==> config.mk <==
export PLATFORM = ihp-sg13g2
export DESIGN_NAME = fakeram7_dp_ctrl_flat
export DESIGN_NICKNAME = d
export VERILOG_FILES = /design/src/rtl/fakeram7_dp_ctrl_if.sv /design/src/rtl/fakeram7_dp_ctrl.sv /design/src/flat_wrapper.sv
export SDC_FILE = /design/constraint.sdc
export NUM_CORES = 1
export LEC_CHECK = 0
export BUFFER_PORTS_ARGS = -buffer_cell sg13g2_buf_1
export CAP_MARGIN = 5
export CORE_MARGIN = 20
export CORE_UTILIZATION = 51
export CTS_CLUSTER_SIZE = 8
export DETAILED_ROUTE_END_ITERATION = 10
export PLACE_DENSITY = 0.85
export SYNTH_ARGS = -nofsm -noshare
export SYNTH_HDL_FRONTEND = slang
export SYNTH_SLANG_ARGS = --single-unit
==> constraint.sdc <==
create_clock -name clk -period 1.4 [get_ports clk]
set_input_delay 0.07 -clock clk [delete_from_list [all_inputs] [get_ports clk]]
set_output_delay 0.07 -clock clk [all_outputs]
set_load 0.01 [all_outputs]
==> src/rtl/fakeram7_dp_ctrl_if.sv <==
// fakeram7_dp_ctrl_if
//   Client-side bundle for the dual-port fakeram7 controller: two request
//   channels (A/B) and two read-response channels (A/B), all valid/ready.
//   master : client logic (drives requests, consumes responses)
//   slave  : controller (accepts requests, produces responses)
`timescale 1ns/1ps
interface fakeram7_dp_ctrl_if #(
    parameter int BITS       = 32,
    parameter int ADDR_WIDTH = 11
);
    logic                  req_valid_a, req_valid_b;
    logic                  req_ready_a, req_ready_b;
    logic                  req_we_a,    req_we_b;
    logic [ADDR_WIDTH-1:0] req_addr_a,  req_addr_b;
    logic [BITS-1:0]       req_wdata_a, req_wdata_b;
    logic [BITS-1:0]       req_wmask_a, req_wmask_b;
    logic                  rsp_valid_a, rsp_valid_b;
    logic                  rsp_ready_a, rsp_ready_b;
    logic [BITS-1:0]       rsp_data_a,  rsp_data_b;

    modport master (
        output req_valid_a, req_valid_b, req_we_a, req_we_b,
               req_addr_a, req_addr_b, req_wdata_a, req_wdata_b,
               req_wmask_a, req_wmask_b, rsp_ready_a, rsp_ready_b,
        input  req_ready_a, req_ready_b, rsp_valid_a, rsp_valid_b,
               rsp_data_a, rsp_data_b
    );

    modport slave (
        input  req_valid_a, req_valid_b, req_we_a, req_we_b,
               req_addr_a, req_addr_b, req_wdata_a, req_wdata_b,
               req_wmask_a, req_wmask_b, rsp_ready_a, rsp_ready_b,
        output req_ready_a, req_ready_b, rsp_valid_a, rsp_valid_b,
               rsp_data_a, rsp_data_b
    );
endinterface

==> src/rtl/fakeram7_dp_ctrl.sv <==
// fakeram7_dp_ctrl
//   Initiator-side controller for the dual-port 2048x32 fakeram7 macro.
//   Two independent request channels issue straight onto the macro pins in
//   the accept cycle; reads come back one cycle later and land in a small
//   per-port response FIFO guarded by credits so no read is ever dropped.
//   Same-address write/write collisions are arbitrated round-robin.
// Ports:
//   clk, rst_n         clock (shared with macro), async active-low reset
//   bus (slave)        request/response channels A and B
//   ram_addr/we/wd/wmask_a/b, ram_ce   macro input pins
//   ram_rd_a/b         macro read data
// Build option:
//   FAKERAM7_DP_CTRL_CE_GATE_EN  when defined, ram_ce is asserted only in
//   cycles where a port issues; otherwise it is high whenever out of reset.
`timescale 1ns/1ps
module fakeram7_dp_ctrl #(
    parameter int BITS       = 32,
    parameter int ADDR_WIDTH = 11,
    parameter int RSP_DEPTH  = 2
) (
    input  logic                  clk,
    input  logic                  rst_n,
    fakeram7_dp_ctrl_if.slave     bus,
    output logic [ADDR_WIDTH-1:0] ram_addr_a,
    output logic [ADDR_WIDTH-1:0] ram_addr_b,
    output logic                  ram_we_a,
    output logic                  ram_we_b,
    output logic [BITS-1:0]       ram_wd_a,
    output logic [BITS-1:0]       ram_wd_b,
    output logic [BITS-1:0]       ram_wmask_a,
    output logic [BITS-1:0]       ram_wmask_b,
    output logic                  ram_ce,
    input  logic [BITS-1:0]       ram_rd_a,
    input  logic [BITS-1:0]       ram_rd_b
);
    localparam int PW = $clog2(RSP_DEPTH);
    localparam int CW = PW + 1;

    logic [1:0]            req_valid, req_we, rsp_ready;
    logic [1:0]            base_ready, req_ready, issue, rsp_valid, ram_we;
    logic [ADDR_WIDTH-1:0] req_addr [2];
    logic [ADDR_WIDTH-1:0] ram_addr [2];
    logic [BITS-1:0]       req_wdata [2];
    logic [BITS-1:0]       req_wmask [2];
    logic [BITS-1:0]       ram_wd [2];
    logic [BITS-1:0]       ram_wmask [2];
    logic [BITS-1:0]       ram_rd [2];
    logic [BITS-1:0]       rsp_data [2];
    logic                  active;
    logic                  rr_pri;
    logic                  collide;

    assign req_valid    = {bus.req_valid_b, bus.req_valid_a};
    assign req_we       = {bus.req_we_b, bus.req_we_a};
    assign rsp_ready    = {bus.rsp_ready_b, bus.rsp_ready_a};
    assign req_addr[0]  = bus.req_addr_a;
    assign req_addr[1]  = bus.req_addr_b;
    assign req_wdata[0] = bus.req_wdata_a;
    assign req_wdata[1] = bus.req_wdata_b;
    assign req_wmask[0] = bus.req_wmask_a;
    assign req_wmask[1] = bus.req_wmask_b;
    assign ram_rd[0]    = ram_rd_a;
    assign ram_rd[1]    = ram_rd_b;

    assign bus.req_ready_a = req_ready[0];
    assign bus.req_ready_b = req_ready[1];
    assign bus.rsp_valid_a = rsp_valid[0];
    assign bus.rsp_valid_b = rsp_valid[1];
    assign bus.rsp_data_a  = rsp_data[0];
    assign bus.rsp_data_b  = rsp_data[1];
    assign ram_addr_a      = ram_addr[0];
    assign ram_addr_b      = ram_addr[1];
    assign ram_we_a        = ram_we[0];
    assign ram_we_b        = ram_we[1];
    assign ram_wd_a        = ram_wd[0];
    assign ram_wd_b        = ram_wd[1];
    assign ram_wmask_a     = ram_wmask[0];
    assign ram_wmask_b     = ram_wmask[1];

    // active goes high one edge after reset release, so nothing is accepted
    // while the macro enable is still low.
    always_ff @(posedge clk or negedge rst_n) begin
        if (!rst_n) begin
            active <= 1'b0;
            rr_pri <= 1'b0;
        end else begin
            active <= 1'b1;
            if (collide)
                rr_pri <= ~rr_pri;
        end
    end

    // Write/write to one address: only the priority port sees ready.
    always_comb begin
        req_ready = base_ready;
        collide   = (&req_valid) & (&req_we) & (req_addr[0] == req_addr[1])
                    & (&base_ready);
        if (collide) begin
            if (rr_pri)
                req_ready[0] = 1'b0;
            else
                req_ready[1] = 1'b0;
        end
    end

    assign issue = req_valid & req_ready;

`ifdef FAKERAM7_DP_CTRL_CE_GATE_EN
    assign ram_ce = |issue;
`else
    assign ram_ce = active;
`endif

    for (genvar p = 0; p < 2; p++) begin : g_port
        logic [BITS-1:0]       fifo_mem [RSP_DEPTH];
        logic [PW-1:0]         wr_ptr, rd_ptr;
        logic [CW-1:0]         count;
        logic [CW:0]           occ;
        logic                  inflight, push, pop, rd_ok;
        logic [ADDR_WIDTH-1:0] addr_q;
        logic [BITS-1:0]       wd_q, wmask_q;

        // inflight marks that ram_rd carries this port's read data this cycle
        assign push = inflight;
        assign pop  = rsp_valid[p] & rsp_ready[p];
        assign occ  = {1'b0, count} + {{CW{1'b0}}, inflight};
        // A slot freed by this cycle's pop may be reused by this cycle's read.
        assign rd_ok = (occ < (CW+1)'(RSP_DEPTH)) | pop;
        assign base_ready[p] = active & (req_we[p] | rd_ok);

        assign rsp_valid[p] = (count != '0);
        assign rsp_data[p]  = fifo_mem[rd_ptr];

        // Idle ports hold their last pin values so the macro never sees X.
        assign ram_addr[p]  = issue[p] ? req_addr[p]  : addr_q;
        assign ram_wd[p]    = issue[p] ? req_wdata[p] : wd_q;
        assign ram_wmask[p] = issue[p] ? req_wmask[p] : wmask_q;
        assign ram_we[p]    = issue[p] & req_we[p];

        always_ff @(posedge clk or negedge rst_n) begin
            if (!rst_n) begin
                inflight <= 1'b0;
                wr_ptr   <= '0;
                rd_ptr   <= '0;
                count    <= '0;
                addr_q   <= '0;
                wd_q     <= '0;
                wmask_q  <= '0;
                for (int i = 0; i < RSP_DEPTH; i++)
                    fifo_mem[i] <= '0;
            end else begin
                inflight <= issue[p] & ~req_we[p];
                addr_q   <= ram_addr[p];
                wd_q     <= ram_wd[p];
                wmask_q  <= ram_wmask[p];
                if (push) begin
                    fifo_mem[wr_ptr] <= ram_rd[p];
                    wr_ptr           <= wr_ptr + 1'b1;
                end
                if (pop)
                    rd_ptr <= rd_ptr + 1'b1;
                count <= count + CW'(push) - CW'(pop);
            end
        end
    end
endmodule

==> src/flat_wrapper.sv <==
// flat-port wrapper written by rule: the top's interface ports become plain ports
module fakeram7_dp_ctrl_flat 
#(
    parameter int BITS       = 32,
    parameter int ADDR_WIDTH = 11,
    parameter int RSP_DEPTH  = 2
)
  (clk, rst_n, ram_addr_a, ram_addr_b, ram_we_a, ram_we_b, ram_wd_a, ram_wd_b, ram_wmask_a, ram_wmask_b, ram_ce, ram_rd_a, ram_rd_b, bus_req_valid_a, bus_req_valid_b, bus_req_we_a, bus_req_we_b, bus_req_addr_a, bus_req_addr_b, bus_req_wdata_a, bus_req_wdata_b, bus_req_wmask_a, bus_req_wmask_b, bus_rsp_ready_a, bus_rsp_ready_b, bus_req_ready_a, bus_req_ready_b, bus_rsp_valid_a, bus_rsp_valid_b, bus_rsp_data_a, bus_rsp_data_b);
  fakeram7_dp_ctrl_if #(.BITS(BITS), .ADDR_WIDTH(ADDR_WIDTH)) bus_i ();
  input  logic clk;
  input  logic rst_n;
  output logic [ADDR_WIDTH-1:0] ram_addr_a;
  output logic [ADDR_WIDTH-1:0] ram_addr_b;
  output logic ram_we_a;
  output logic ram_we_b;
  output logic [BITS-1:0] ram_wd_a;
  output logic [BITS-1:0] ram_wd_b;
  output logic [BITS-1:0] ram_wmask_a;
  output logic [BITS-1:0] ram_wmask_b;
  output logic ram_ce;
  input  logic [BITS-1:0] ram_rd_a;
  input  logic [BITS-1:0] ram_rd_b;
  input wire logic [$bits(bus_i.req_valid_a)-1:0] bus_req_valid_a;
  input wire logic [$bits(bus_i.req_valid_b)-1:0] bus_req_valid_b;
  input wire logic [$bits(bus_i.req_we_a)-1:0] bus_req_we_a;
  input wire logic [$bits(bus_i.req_we_b)-1:0] bus_req_we_b;
  input wire logic [$bits(bus_i.req_addr_a)-1:0] bus_req_addr_a;
  input wire logic [$bits(bus_i.req_addr_b)-1:0] bus_req_addr_b;
  input wire logic [$bits(bus_i.req_wdata_a)-1:0] bus_req_wdata_a;
  input wire logic [$bits(bus_i.req_wdata_b)-1:0] bus_req_wdata_b;
  input wire logic [$bits(bus_i.req_wmask_a)-1:0] bus_req_wmask_a;
  input wire logic [$bits(bus_i.req_wmask_b)-1:0] bus_req_wmask_b;
  input wire logic [$bits(bus_i.rsp_ready_a)-1:0] bus_rsp_ready_a;
  input wire logic [$bits(bus_i.rsp_ready_b)-1:0] bus_rsp_ready_b;
  output wire logic [$bits(bus_i.req_ready_a)-1:0] bus_req_ready_a;
  output wire logic [$bits(bus_i.req_ready_b)-1:0] bus_req_ready_b;
  output wire logic [$bits(bus_i.rsp_valid_a)-1:0] bus_rsp_valid_a;
  output wire logic [$bits(bus_i.rsp_valid_b)-1:0] bus_rsp_valid_b;
  output wire logic [$bits(bus_i.rsp_data_a)-1:0] bus_rsp_data_a;
  output wire logic [$bits(bus_i.rsp_data_b)-1:0] bus_rsp_data_b;
  assign bus_i.req_valid_a = bus_req_valid_a;
  assign bus_i.req_valid_b = bus_req_valid_b;
  assign bus_i.req_we_a = bus_req_we_a;
  assign bus_i.req_we_b = bus_req_we_b;
  assign bus_i.req_addr_a = bus_req_addr_a;
  assign bus_i.req_addr_b = bus_req_addr_b;
  assign bus_i.req_wdata_a = bus_req_wdata_a;
  assign bus_i.req_wdata_b = bus_req_wdata_b;
  assign bus_i.req_wmask_a = bus_req_wmask_a;
  assign bus_i.req_wmask_b = bus_req_wmask_b;
  assign bus_i.rsp_ready_a = bus_rsp_ready_a;
  assign bus_i.rsp_ready_b = bus_rsp_ready_b;
  assign bus_req_ready_a = bus_i.req_ready_a;
  assign bus_req_ready_b = bus_i.req_ready_b;
  assign bus_rsp_valid_a = bus_i.rsp_valid_a;
  assign bus_rsp_valid_b = bus_i.rsp_valid_b;
  assign bus_rsp_data_a = bus_i.rsp_data_a;
  assign bus_rsp_data_b = bus_i.rsp_data_b;
  fakeram7_dp_ctrl #(.BITS(BITS), .ADDR_WIDTH(ADDR_WIDTH), .RSP_DEPTH(RSP_DEPTH)) u_core (.clk(clk), .rst_n(rst_n), .bus(bus_i), .ram_addr_a(ram_addr_a), .ram_addr_b(ram_addr_b), .ram_we_a(ram_we_a), .ram_we_b(ram_we_b), .ram_wd_a(ram_wd_a), .ram_wd_b(ram_wd_b), .ram_wmask_a(ram_wmask_a), .ram_wmask_b(ram_wmask_b), .ram_ce(ram_ce), .ram_rd_a(ram_rd_a), .ram_rd_b(ram_rd_b));
endmodule
# Word level (Yosys, flattened, before mapping)
# Cells that the tools add are included.
# W data, S select, Z words.
word_totals:
  ff_bits: 290
  inputBits: 222
  out_inout_bits: 221
  elab_cells: 90
classes:
  addsub: 10
  muxes: 21
  reduce_logical: 7
  n_lt_le_gt_ge: 8
  bitwise_logic: 23
  n_eq_ne: 1
op_table:
  columns: ["operator", "count"]
  rows:
  - ["$mux W32", 12]
  - ["$bwmux W64", 2]
  - ["$demux W32 S1", 2]
  - ["$mux W11", 2]
  - ["$and A1 B1 Y1", 11]
  - ["$eq A11 B11 Y1", 1]
  - ["$ge A2 B2 Y1 const B", 4]
  - ["$not A1 Y2", 4]
  - ["$add A2 B1 Y3", 2]
  - ["$lt A3 B2 Y1 const B", 2]
  - ["$reduce_and A2 Y1", 3]
  - ["$add A1 B1 Y1 const B", 4]
  - ["$add A2 B1 Y2", 2]
  - ["$lt A2 B1 Y1 const B", 2]
  - ["$or A1 B1 Y1", 4]
  - ["$reduce_bool A2 Y1", 2]
  - ["$sub A2 B1 Y2", 2]
  - ["$not A1 Y1", 3]
  - ["$and A2 B2 Y2", 1]
  - ["$logic_and A1 B1 Y1", 2]
  - ["$mux W1", 2]
  - ["$mux W2", 1]

# Logic depth before layout (Yosys ltp)
# Gate-level depths: netlist (run 1).
depth:
  ltp_word: 10
  mapped_depth: 9
  ltp_nobuf: 5

# Least setup slack after synthesis (run 1)
# Ideal clock, no wire load.
synth_timing:
  kind: "register -> register"
  from: "register u_core.g_port[1].inflight"
  to: "register u_core.g_port[0].addr_q[0]"
  synth_period_minus_slack_ns: 1.241
  t_required_ns: 1.268
  path_slack_ns: 0.159
  setup_time_ns: 0.132
  arrival_time_ns: 1.109
  n_path_buf: 4
  stages_incl_launch_ff: 10
  cell_sequence: "dfrbpq_1 -> buf_2 -> a21o_1 -> a21oi_1 -> nand2_1 -> o21ai_1 -> buf_8 -> buf_16 -> buf_16 -> mux2_1"
synth_via:
  elab_chain_len: 10
synth_rtl:
  columns: ["element", "line_no", "rtl"]
  rows:
  - ["start, declared", "fakeram7_dp_ctrl.sv:119", "logic inflight, push, pop, rd_ok;"]
  - ["start signal, assigned", "fakeram7_dp_ctrl.sv:152", "inflight <= issue[p] & ~req_we[p];"]
  - ["$add A2 B1 Y3", "fakeram7_dp_ctrl.sv:126", "assign occ = {1'b0, count} + {{CW{1'b0}}, inflight};"]
  - ["$lt A3 B2 Y1", "fakeram7_dp_ctrl.sv:128", "assign rd_ok = (occ < (CW+1)'(RSP_DEPTH)) | pop;"]
  - ["$or A1 B1 Y1", "fakeram7_dp_ctrl.sv:128", null]
  - ["$or A1 B1 Y1", "fakeram7_dp_ctrl.sv:129", "assign base_ready[p] = active & (req_we[p] | rd_ok);"]
  - ["$and A1 B1 Y1", "fakeram7_dp_ctrl.sv:129", null]
  - ["$reduce_and A2 Y1", "fakeram7_dp_ctrl.sv:97", "& (&base_ready);"]
  - ["$and A1 B1 Y1", "fakeram7_dp_ctrl.sv:97", null]
  - ["$mux W2", "fakeram7_dp_ctrl.sv:98", "if (collide) begin"]
  - ["$and A2 B2 Y2", "fakeram7_dp_ctrl.sv:106", "assign issue = req_valid & req_ready;"]
  - ["$mux W11", "fakeram7_dp_ctrl.sv:135", "assign ram_addr[p] = issue[p] ? req_addr[p] : addr_q;"]
  - ["named net ram_addr_a[0]", "flat_wrapper.sv:12", "output logic [ADDR_WIDTH-1:0] ram_addr_a;"]
  - ["end signal, assigned", "fakeram7_dp_ctrl.sv:153", "addr_q <= ram_addr[p];"]
  - ["end, declared", "fakeram7_dp_ctrl.sv:120", "logic [ADDR_WIDTH-1:0] addr_q;"]
# The timed path passes the listed nets, and every way through them passes these cells.
# A chain may end at the register's enable or synchronous reset.

# Worst setup path after layout (run 1)
layout_timing:
  from: "register u_core.g_port[1].inflight"
  to: "register u_core.g_port[1].inflight"
layout_via:
  elab_chain_len: 10
  elab_cells_between_ends: 11
  classes_between: "1 x add/sub; 1 x order compare; 2 x mux; 6 x bitwise; 1 x reduce/logical"
layout_rtl:
  columns: ["element", "line_no"]
  rows:
  - ["$add A2 B1 Y3 (*)", "fakeram7_dp_ctrl.sv:126"]
  - ["$lt A3 B2 Y1 (*)", "fakeram7_dp_ctrl.sv:128"]
  - ["$or A1 B1 Y1 (*)", "fakeram7_dp_ctrl.sv:128"]
  - ["$or A1 B1 Y1 (*)", "fakeram7_dp_ctrl.sv:129"]
  - ["$and A1 B1 Y1 (*)", "fakeram7_dp_ctrl.sv:129"]
  - ["$reduce_and A2 Y1", "fakeram7_dp_ctrl.sv:97"]
  - ["$and A1 B1 Y1", "fakeram7_dp_ctrl.sv:97"]
  - ["$mux W2 (*)", "fakeram7_dp_ctrl.sv:98"]
  - ["$and A2 B2 Y2 (*)", "fakeram7_dp_ctrl.sv:106"]
  - ["$and A1 B1 Y1 (*)", "fakeram7_dp_ctrl.sv:152"]
# Mark *: on every way between the ends. The rest lies on a longest branch, timed or not.

==> results by group, run 1 <==
Status
  – Status: finished with violations
  – Violated checks: negative setup slack

Clock network
  – CTS clk-pin slew, worst paths: 30 ps
  – CTS H-Tree Depth: 3
  – Clock root buffer: buf_8
  – Clock Sinks: a little under 300
  – Num CTS Buffers: 46
  – CTS tree: built
  – Buffer depth of the longest clock path: 3
  – Clock Latency Late Sink: ~300 ps

STA
  – Final Hold Viols: 0
  – Min Tclk post-route: between 1500 and 2000 ps
  – Tightest Pin Transition: 294.3 ps
  – Fin crit share: 120.9%
  – Post-route setup slack: -292.9 ps
  – Fmax achieved: roughly 590 MHz
  – Max-fanout violation count: 0
  – Endpoints failing setup: 169
  – Slew Viols, Final: 0
  – Hold slack final: roughly 40 ps
  – Setup TNS: -31230 ps
  – Worst Skew: approximately 8.4 ps
  – RSZ-0062 raised after global routing: yes
  – Rel. slew slack: 88.26%

Finish
  – Ant diodes: 0
  – Most common cell after layout, fill and taps aside: buf_1
  – Final Net Count: about 1800
  – Share of layout cells above drive strength 1: between 10% and 20%
  – Final Cell Area: 32430 um2
  – P&R area growth vs syn: 48.44%
  – Final core occ: 76.96%
  – Most frequent cells in the layout: buf_1 (449), mux2_1 (333), dfrbpq_1 (290)

Floorplanning
  – Die Area: about 61000 um2
  – Cell row count: 54
  – Die H: 247.0 um
  – Initial Utilization: 51.85%
  – Tapcell Cnt: 0
  – Die Wd: 247.0 um
  – I/O pin total: 443
  – Area of the core: about 42000 um2

Detailed routing
  – Post-route ant nets: 0
  – WL per Instance: 40.90 um
  – Drc violations: 0
  – Via density: 6.302
  – First drt pass iteration count: 5
  – DRT iter0 DRCs: 770
  – Drt total wl: 65190 um
  – DR vias: roughly 10000

Yosys
  – Synth Warn #: 1
  – Distinct cells, synth: 28
  – Synthesized area: roughly 22000 um2
  – Register area share after synthesis: about two thirds
  – Post-synthesis register bit count: 290
  – Avg Inst Size Synth: 29.28 um2
  – Synthesized instance count: around 750
  – Top_reg_cell synth: dfrbpq_1
  – Mapped Nets: 968

Global routing
  – First-pass GRT wire length: 91130 um
  – Remaining global-route overflow: 0
  – Initial antenna violation count: 0
  – Overall routing resource usage: 13.33%
  – Vias in the first global route: 10500
  – Largest net degree at the start of global routing: 9

Power
  – Leak pwr: around 1000 nW
  – PwrDens: 899.6 nW/um2
  – Power Total: 29.17 mW
  – Worst vdd ir: 13.40 mV

Placed design
  – Final GP Congestion: 0.6459
  – DP Area: about 26000 um2
  – Detail Placement HPWL: 39550 um
  – Port Buffers: 442

Setup path
  – WP data required: around 1600 ps
  – FF-to-FF path depth: 19
  – CP arrival: 1870 ps
  – Most used cell, CP: buf_1
  – RR Startpoint: u_core.g_port[1].inflight$_DFF_PN0_
  – CP Class: reg -> reg
  – CP Capture Type: register
  – Reg2Reg Setup Slack: -290 ps
  – CP Cell Sequence: a21o_1 > a21oi_2 > buf_1 > nand2_2 > a21oi_2 > buf_1 > buf_1 > buf_1 > buf_1 > buf_1 > buf_1 > buf_1 > buf_1 > buf_1 > buf_1 > buf_1 > buf_1 > buf_1 > nor2b_1
  – CP startpoint: u_core.g_port[1].inflight$_DFF_PN0_
  – Crit-path max cell delay: 170 ps
  – Crit-path max FO: 2
  – Slowest CP cell: dfrbpq_1
  – Startpoint types: register

Worst hold path
  – Min-Delay Path Depth: 2
  – Type of the tightest min-delay check: in -> reg
  – Startpoint of the lowest-slack hold path: bus_req_wdata_b[4]

Flow run
  – MaxCap Viol Count: 0
-- power by group --
group	total [mW]	internal (mW)	switching, mW
Combinational	6.55	3.66	2.88
Clock	7.23	4.71	2.51
Sequential	15.4	14.5	0.893
Total	29.2	22.9	6.29
-- cell type report --
cell class,instances,area [um2]
Tie cell,1,7.258
Inverter,3,16.33
Clock buffer,50,2072
Sequential cell,290,14210
Timing Repair Buffer,841,9134
Multi-Input combinational cell,409,6989
Fill cell,1303,9705
-- what timing repair did --
action / CTS / global route
setup endpoints to repair: 152 / 189
gates resized for setup: 193 / 35
hold buffers: 151 / 0
pin swaps: 4 / 3
hold endpoints to repair: 214 / 0
setup buffers: 73 / 30
-- critical path: cells and delay by family, from the launching register on --
family                 cells  cell delay (ps)
buffers and inverters     14              940
flip-flops                 1              170
AND/OR/NAND/NOR            2              150
AO/OA/AOI/OAI              3              310
-- sequential cells by signal (all words and copies together) (netlist names) --
register / cells
u_core.rr_pri: 1
u_core.g_port.addr_q: 22
u_core.g_port.count: 4
u_core.g_port.wr_ptr: 2
u_core.g_port.wd_q: 64
u_core.g_port.inflight: 2
u_core.g_port.wmask_q: 64
u_core.g_port.rd_ptr: 2
u_core.ram_ce: 1
u_core.g_port.fifo_mem: 128
-- final timing paths --
path                                                        endpoint
hold / removal                    u_core.g_port[1].wd_q[4]$_DFF_PN0_
max in group asynchronous        u_core.g_port[0].wd_q[10]$_DFF_PN0_
setup / recovery                 u_core.g_port[1].inflight$_DFF_PN0_
min in group asynchronous  u_core.g_port[0].fifo_mem[19]$_DFFE_PN0P_
setup reg to reg                 u_core.g_port[1].inflight$_DFF_PN0_
hold reg to reg                  u_core.g_port[0].rd_ptr$_DFFE_PN0P_
-- layer usage --
metal / wire (um) / GRT usage [%] / vias to the layer above / share of wire (%)
Metal5: 5 / 0 / - / 0.0077
Metal4: 3383 / 0.9840 / 4 / 5.2
Metal3: 27050 / 19.68 / 424 / 41
Metal2: 34750 / 34.40 / 5035 / 53
Metal1: - / - / 4582 / -
-- metrics by stage --
step	setup slack, ps	cells
final	-292.9	1594
after global routing	-415.1	1594
after CTS	-255.2	1581
after detailed placement	-142.8	1307
after global placement	-103.9	1305
after floorplan	159.2	746
-- cells in the mapped netlist (4+ instances only) --
cell type / instances / area share (%)
nor2b_1: 6 / 0.25
nand2_1: 6 / 0.20
buf_4: 5 / 0.33
buf_1: 23 / 0.76
mux2_1: 335 / 28
nor2_1: 7 / 0.23
buf_16: 4 / 0.83
o21ai_1: 4 / 0.17
buf_8: 9 / 0.97
mux2_2: 7 / 0.64
xor2_1: 15 / 1.0
dfrbpq_1: 290 / 65
a21oi_1: 8 / 0.33
-- kinds of logic (layout without fill, tap and decap cells) --
logic type             count (synthesis)  after routing  synth area share, %
flip-flops                           290            290                65.04
AND/OR/NAND/NOR                       34             34                1.528
XOR/XNOR                              18             18                1.196
other                                  1              1              0.03323
buffers and inverters                 46            894                3.057
AO/OA/AOI/OAI                         15             15               0.6811
multiplexers                         342            342                28.47
Note: power is estimated with default switching activity, not from simulation.
==> inputs of run 2 (changes only) <==
--- a/config.mk
+++ b/config.mk
@@ -7,6 +7,7 @@
 export LEC_CHECK = 0
 export BUFFER_PORTS_ARGS = -buffer_cell sg13g2_buf_1
 export CAP_MARGIN = 5
+export CORE_ASPECT_RATIO = 1.4
 export CORE_MARGIN = 20
 export CORE_UTILIZATION = 51
 export CTS_CLUSTER_SIZE = 8
==> results by group, run 2 (synthesized netlist as in run 1, its figures left out) <==
Finish
  – Final core occ: 78.00% (was 76.96%)
  – Ant diodes: 0 (unchanged)
  – Most frequent cells in the layout: buf_1 (459), mux2_1 (327), dfrbpq_1 (289) (was buf_1 (449), mux2_1 (333), dfrbpq_1 (290))
  – Final Net Count: 1833 (was 1814)
  – Final Cell Area: 32970 um2 (was 32430 um2)
  – Biggest regs: u_core.g_port.fifo_mem (128), u_core.g_port.wd_q (64), u_core.g_port.wmask_q (64) (unchanged)
  – Fill cells: 1259 (was 1303)
  – Sequential Area: 14210 um2 (about the same)
  – Share of layout cells above drive strength 1: 18.85% (was 19.39%)
  – Max reg flops: 128 (unchanged)
  – Area of the multi-input gates: 7007 um2 (was 6989 um2)
  – Most common cell after layout, fill and taps aside: buf_1 (unchanged)
  – P&R area growth vs syn: 50.93% (was 48.44%)
  – Reg with most FFs: u_core.g_port.fifo_mem (unchanged)

Floorplanning
  – Die H: 284.9 um (was 247.0 um)
  – Die Wd: 214.9 um (was 247.0 um)
  – Initial Utilization: 51.68% (was 51.85%)
  – Die Area: 61220 um2 (was 60990 um2)
  – Tapcell Cnt: 0 (unchanged)
  – Area of the core: 42270 um2 (was 42130 um2)
  – I/O pin total: 443 (unchanged)
  – Cell row count: 64 (was 54)

Power
  – Clock network power share: 24.8% (about the same)
  – Worst vdd ir: 34.39 mV (was 13.40 mV)
  – Int Power: 22.97 mW (was 22.88 mW)
  – Seq pwr share: 52.5% (was 52.8%)
  – PwrDens: 891.5 nW/um2 (was 899.6 nW/um2)
  – P_sw: 6.413 mW (was 6.291 mW)
  – Combinational share of power: 22.8% (was 22.4%)
  – Sw Ratio: 21.82% (was 21.57%)
  – Leak pwr: 986.1 nW (was 997.4 nW)

Placed design
  – DP Area: 25920 um2 (was 26070 um2)
  – Detail Placement HPWL: 39800 um (was 39550 um)
  – Pre-CTS setup slack: -198.5 ps (was -142.8 ps)
  – Final GP Congestion: 0.6316 (was 0.6459)
  – Port Buffers: 442 (unchanged)

Setup path
  – Startpoint types: register (unchanged)
  – RR Startpoint: u_core.g_port[1].count[0]$_DFF_PN0_ (was u_core.g_port[1].inflight$_DFF_PN0_)
  – RR Endpoint: u_core.g_port[0].wmask_q[14]$_DFF_PN0_ (was u_core.g_port[1].inflight$_DFF_PN0_)
  – Crit-path max FO: 7 (was 2)
  – CP Capture Type: primary output (was register)
  – CP arrival: 1580 ps (was 1870 ps)
  – Reg2Reg Setup Slack: -30 ps (was -290 ps)
  – CP Class: reg -> out (was reg -> reg)
  – FF-to-FF path depth: 11 (was 19)
  – WP data required: 1330 ps (was 1580 ps)

Worst hold path
  – Type of the tightest min-delay check: in -> reg (unchanged)
  – Min-Delay Path Depth: 2 (unchanged)
  – Hold Crit Endpoint: u_core.g_port[1].count[1]$_DFF_PN0_ (was u_core.g_port[1].wd_q[4]$_DFF_PN0_)
  – Startpoint of the lowest-slack hold path: bus_rsp_ready_b (was bus_req_wdata_b[4])

STA
  – Slew Viols, Final: 0 (unchanged)
  – Min Tclk post-route: 1655 ps (was 1693 ps)
  – Post-route setup slack: -255.0 ps (was -292.9 ps)
  – Worst Skew: 10.12 ps (was 8.430 ps)
  – RSZ-0062 raised after global routing: yes (unchanged)
  – Setup TNS: -28280 ps (was -31230 ps)
  – Final Hold Viols: 0 (unchanged)
  – Rel. slew slack: 87.05% (was 88.26%)
  – Fin crit share: 118.2% (was 120.9%)
  – Endpoints failing setup: 155 (was 169)
  – Max-fanout violation count: 0 (unchanged)
  – Fmax achieved: 604.2 MHz (was 590.7 MHz)
  – Tightest Pin Transition: 324.6 ps (was 294.3 ps)
  – Hold slack final: 40.59 ps (was 38.98 ps)

Detailed routing
  – Drt total wl: 67480 um (was 65190 um)
  – DRT iter0 DRCs: 792 (was 770)
  – DR vias: 10260 (was 10050)
  – Via density: 6.358 (was 6.302)
  – WL per Instance: 41.84 um (was 40.90 um)
  – Post-route ant nets: 0 (unchanged)
  – Drc violations: 0 (unchanged)
  – First drt pass iteration count: 5 (unchanged)

Global routing
  – Initial antenna violation count: 0 (unchanged)
  – Vias in the first global route: 10370 (was 10500)
  – Largest net degree at the start of global routing: 9 (unchanged)
  – Overall routing resource usage: 13.08% (was 13.33%)
  – Remaining global-route overflow: 0 (unchanged)
  – First-pass GRT wire length: 88390 um (was 91130 um)

Clock network
  – CTS clk-pin slew, worst paths: 30 ps (about the same)
  – CTS H-Tree Depth: 3 (unchanged)
  – Num CTS Buffers: 46 (unchanged)
  – CTS tree: built (unchanged)
  – Clock root buffer: buf_8 (unchanged)
  – Clock Sinks: 290 (unchanged)
  – Clock Latency Late Sink: 310 ps (was 300 ps)
  – Buffer depth of the longest clock path: 3 (unchanged)

Status
  – Status: finished with violations (unchanged)
  – Violated checks: negative setup slack (unchanged)

Flow run
  – MaxCap Viol Count: 0 (unchanged)
==> run 2: routing by layer <==
metal | global-route usage, % | routed length [um] | part of all wire [%] | vias to the layer above
Metal2 | 34.88 | 36690 | 54 | 5191
Metal5 | 0 | 34 | 0.050 | -
Metal1 | - | - | - | 4626
Metal4 | 0.6721 | 3702 | 5.5 | 4
Metal3 | 18.51 | 27060 | 40 | 434
==> run 2: cell type report <==
type / instances / share of cell area, %
Multi-Input combinational cell: 409 / 21.25
Timing Repair Buffer: 860 / 29.29
Clock buffer: 50 / 6.285
Inverter: 3 / 0.04953
Sequential cell: 290 / 43.10
Tie cell: 1 / 0.02201
==> run 2: timing repair <==
| item | CTS | global route |
|---|---|---|
| setup buffers | 52 | 46 |
| gates resized for setup | 167 | 83 |
| setup endpoints to repair | 154 | 158 |
| hold buffers | 171 | 3 |
| endpoints found under the hold margin | 235 | 3 |
| pin swaps | 3 | 3 |
==> run 2: power by group through the flow <==
| stage | logic [mW] | clock network, mW | registers (mW) |
|---|---|---|---|
| after floorplan | 3.47 | 0 | 15.1 |
| after global placement | 5.44 | 0 | 15.3 |
| after detailed placement | 5.55 | 0 | 15.4 |
| after CTS | 6.18 | 7.14 | 15.3 |
| after global routing | 7.08 | 7.53 | 15.6 |
| final | 6.70 | 7.27 | 15.4 |
==> run 2: how the worst max path moves through the flow <==
stage | start | end
after global routing | u_core.ram_ce$_DFF_PN0_ | ram_wmask_a[14]
after floorplan | u_core.g_port[1].inflight$_DFF_PN0_ | u_core.g_port[0].addr_q[0]$_DFF_PN0_
after CTS | u_core.g_port[1].inflight$_DFF_PN0_ | ram_wmask_a[16]
after global placement | bus_req_we_a | ram_wd_a[25]
final | u_core.g_port[1].count[0]$_DFF_PN0_ | ram_wd_a[30]
after detailed placement | bus_req_we_a | ram_wd_a[25]
==> run 2: stage by stage <==
| step | power, mW | std cells |
|---|---|---|
| after CTS | 28.61 | 1565 |
| final | 29.39 | 1613 |
| after global routing | 30.18 | 1613 |
| after floorplan | 18.53 | 746 |
| after detailed placement | 20.91 | 1293 |
| after global placement | 20.70 | 1293 |
==> run 2: worst max-delay path: stages, from the launching register on <==
cell,delay [ps]
dfrbpq_1,170
a21o_1,130
a21oi_2,100
nand2_2,70
o21ai_1,120
buf_2,130
buf_16,90
buf_16,80
buf_1,80
mux2_1,190
buf_2,110
==> inputs of run 3 (changes only) <==
--- a/config.mk
+++ b/config.mk
@@ -9,10 +9,10 @@
 export CAP_MARGIN = 5
 export CORE_ASPECT_RATIO = 1.4
 export CORE_MARGIN = 20
-export CORE_UTILIZATION = 51
+export CORE_UTILIZATION = 55
 export CTS_CLUSTER_SIZE = 8
 export DETAILED_ROUTE_END_ITERATION = 10
-export PLACE_DENSITY = 0.85
+export PLACE_DENSITY = 0.91
 export SYNTH_ARGS = -nofsm -noshare
 export SYNTH_HDL_FRONTEND = slang
 export SYNTH_SLANG_ARGS = --single-unit
==> constraint.sdc (replaced) <==
create_clock -name clk -period 2 [get_ports clk]
set_input_delay 0.1 -clock clk [delete_from_list [all_inputs] [get_ports clk]]
set_output_delay 0.1 -clock clk [all_outputs]
set_load 0.01 [all_outputs]
==> results by group, run 3 (synthesized netlist as in run 1, its figures left out) <==
Global routing
  – Largest net degree at the start of global routing: 9 (unchanged)
  – Initial antenna violation count: 0 (unchanged)
  – Remaining global-route overflow: 0 (unchanged)
  – Vias in the first global route: 9795 (was 10370)
  – Overall routing resource usage: 13.69% (was 13.08%)
  – First-pass GRT wire length: 86530 um (was 88390 um)

Detailed routing
  – WL per Instance: 43.01 um (was 41.84 um)
  – Drc violations: 0 (unchanged)
  – Via density: 6.579 (was 6.358)
  – DR vias: 9651 (was 10260)
  – Metal3 wire len: 25020 um (was 27060 um)
  – Drt total wl: 63100 um (was 67480 um)
  – DRT iter0 DRCs: 688 (was 792)
  – First drt pass iteration count: 5 (unchanged)
  – Wire length on Metal4: 3511 um (was 3702 um)
  – WL Metal2: 34570 um (was 36690 um)
  – Post-route ant nets: 0 (unchanged)

Floorplanning
  – Die Wd: 208.4 um (was 214.9 um)
  – I/O pin total: 443 (unchanged)
  – Cell row count: 61 (was 64)
  – Die Area: 57490 um2 (was 61220 um2)
  – Initial Utilization: 56.39% (was 51.68%)
  – Die H: 275.8 um (was 284.9 um)
  – Tapcell Cnt: 0 (unchanged)
  – Area of the core: 38740 um2 (was 42270 um2)

Finish
  – Most common cell after layout, fill and taps aside: buf_1 (unchanged)
  – Fill cells: 1187 (was 1259)
  – Final Net Count: 1687 (was 1833)
  – Biggest regs: u_core.g_port.fifo_mem (128), u_core.g_port.wd_q (64), u_core.g_port.wmask_q (64) (unchanged)
  – Ant diodes: 0 (unchanged)
  – Max reg flops: 128 (unchanged)
  – Share of layout cells above drive strength 1: 5.930% (was 18.85%)
  – Most frequent cells in the layout: buf_1 (537), mux2_1 (335), dfrbpq_1 (290) (was buf_1 (459), mux2_1 (327), dfrbpq_1 (289))
  – Reg with most FFs: u_core.g_port.fifo_mem (unchanged)
  – P&R area growth vs syn: 37.07% (was 50.93%)

Power
  – Leak pwr: 878.9 nW (was 986.1 nW)
  – Int Power: 15.70 mW (was 22.97 mW)
  – Sw Ratio: 21.82% (about the same)
  – Combinational share of power: 21.1% (was 22.8%)
  – Seq pwr share: 53.9% (was 52.5%)
  – Worst vdd ir: 7.207 mV (was 34.39 mV)
  – P_sw: 4.382 mW (was 6.413 mW)
  – PwrDens: 670.7 nW/um2 (was 891.5 nW/um2)
  – Power Total: 20.08 mW (was 29.39 mW)
  – Clock network power share: 25.0% (was 24.8%)

STA
  – Endpoints failing setup: 0 (was 155)
  – Slew Viols, Final: 0 (unchanged)
  – Fmax achieved: 526.4 MHz
  – Rel. slew slack: 82.86% (was 87.05%)
  – Fin crit share: between 90% and 100%
  – Post-route setup slack: 100.3 ps (was -255.0 ps)
  – Final Hold Viols: 0 (unchanged)
  – Setup TNS: 0 ps (was -28280 ps)
  – Worst Skew: 12.21 ps (was 10.12 ps)
  – Min Tclk post-route: 1900 ps
  – Max-fanout violation count: 0 (unchanged)
  – Tightest Pin Transition: 429.9 ps (was 324.6 ps)

Setup path
  – Crit-path max cell delay: 210 ps (was 190 ps)
  – Startpoint types: register (unchanged)
  – Crit path buffers/inverters: 4 (was 5)
  – CP startpoint: u_core.g_port[0].count[0]$_DFF_PN0_ (was u_core.g_port[1].count[0]$_DFF_PN0_)
  – Slowest CP cell: dfrbpq_1 (was mux2_1)
  – Most used cell, CP: buf_2
  – CP arrival: 1800 ps (was 1580 ps)
  – CP Cell Sequence: a21oi_1 > o21ai_1 > nor2_1 > a21oi_2 > buf_4 > buf_2 > buf_2 > mux2_1 > buf_1 (was a21o_1 > a21oi_2 > nand2_2 > o21ai_1 > buf_2 > buf_16 > buf_16 > buf_1 > mux2_1 > buf_2)
  – CP top delay family: buffers and inverters (unchanged)
  – RR Startpoint: u_core.g_port[0].count[0]$_DFF_PN0_ (was u_core.g_port[1].count[0]$_DFF_PN0_)
  – Crit-path max FO: 8 (was 7)
  – Reg2Reg Setup Slack: 500 ps (was -30 ps)
  – CP Class: reg -> out (unchanged)
  – CP Capture Type: primary output (unchanged)
  – FF-to-FF path depth: 8 (was 11)
  – CP Depth: 9 (was 10)
  – WP data required: 1900 ps (was 1330 ps)
  – RR Endpoint: u_core.g_port[1].wmask_q[23]$_DFF_PN0_ (was u_core.g_port[0].wmask_q[14]$_DFF_PN0_)

Placed design
  – Pre-CTS setup slack: 183.1 ps (was -198.5 ps)
  – Detail Placement HPWL: 39590 um (was 39800 um)
  – Port Buffers: 442 (unchanged)
  – Final GP Congestion: 0.6676 (was 0.6316)

Worst hold path
  – Min-Delay Path Depth: 2 (unchanged)
  – Hold Crit Endpoint: u_core.g_port[1].wd_q[24]$_DFF_PN0_ (was u_core.g_port[1].count[1]$_DFF_PN0_)
  – Startpoint of the lowest-slack hold path: bus_req_wdata_b[24] (was bus_rsp_ready_b)
  – Type of the tightest min-delay check: in -> reg (unchanged)

Clock network
  – Buffer depth of the longest clock path: 3 (unchanged)
  – CTS H-Tree Depth: 3 (unchanged)
  – Clock Latency Late Sink: 310 ps (about the same)
  – Clock Sinks: 290 (unchanged)
  – Clock root buffer: buf_8 (unchanged)
  – Num CTS Buffers: 46 (unchanged)
  – CTS tree: built (unchanged)
  – CTS clk-pin slew, worst paths: 30 ps (about the same)

Flow run
  – MaxCap Viol Count: 0 (unchanged)

Status
  – Status: finished clean (was finished with violations)
[run 3: worst max path at each step]
stage,to
finish,ram_wmask_b[1]
global route,ram_wmask_b[1]
CTS,ram_wmask_b[1]
detailed placement,ram_wmask_b[23]
global placement,ram_wmask_a[1]
floorplan,u_core.g_port[0].addr_q[0]$_DFF_PN0_
[run 3: per-stage QoR]
stage | cells | utilization [%] | instance area (um2) | hold slack (ps)
4_1_cts | 1451 | 76.67 | 29700 | 0.6718
6_report | 1467 | 77.29 | 29940 | 17.49
2_1_floorplan | 746 | - | 21840 | 152.8
5_1_grt | 1467 | 77.29 | 29940 | -10.13
3_5_place_dp | 1262 | 65.45 | 25350 | 267.0
3_3_place_gp | 1261 | 65.43 | 25350 | 268.4
[run 3: what timing repair did]
action	CTS	global route
hold buffers	139	13
hold endpoints to repair	183	13
pin swaps	0	1
resized for setup	2	3
setup endpoints to repair	16	24
setup buffers	0	3
[run 3: layer usage]
layer   up-vias  share of wire [%]  track usage, %
Metal2     4875                 55           36.61
Metal3      436                 40           19.10
Metal4        0                5.6          0.7851
Metal1     4340                  -               -
Metal5        -                  0               0
[run 3: power by group through the flow]
stage                     registers, mW  logic, mW  clock network, mW
final                              10.8       4.24               5.03
after global routing               10.9       4.51               5.21
after CTS                          10.7       4.07               4.96
after detailed placement           10.8       3.82                  0
after global placement             10.7       3.73                  0
after floorplan                    10.5       2.43                  0
[run 3: cell type report]
cell class | instances | area [um2] | share of cell area (%)
Clock buffer | 50 | 2072 | 6.920
Inverter | 3 | 16.33 | 0.05454
Multi-Input combinational cell | 409 | 6967 | 23.27
Sequential cell | 290 | 14210 | 47.45
Tie cell | 1 | 7.258 | 0.02424
Timing Repair Buffer | 714 | 6672 | 22.28
[run 3: worst register-to-register path, stage delays in order, from the launching register on]
cell      delay (ps)
dfrbpq_1         210
a21oi_1           80
o21ai_1          170
nor2_1           100
a21oi_2          170
buf_4            150
buf_2            140
buf_2            160
mux2_1           190
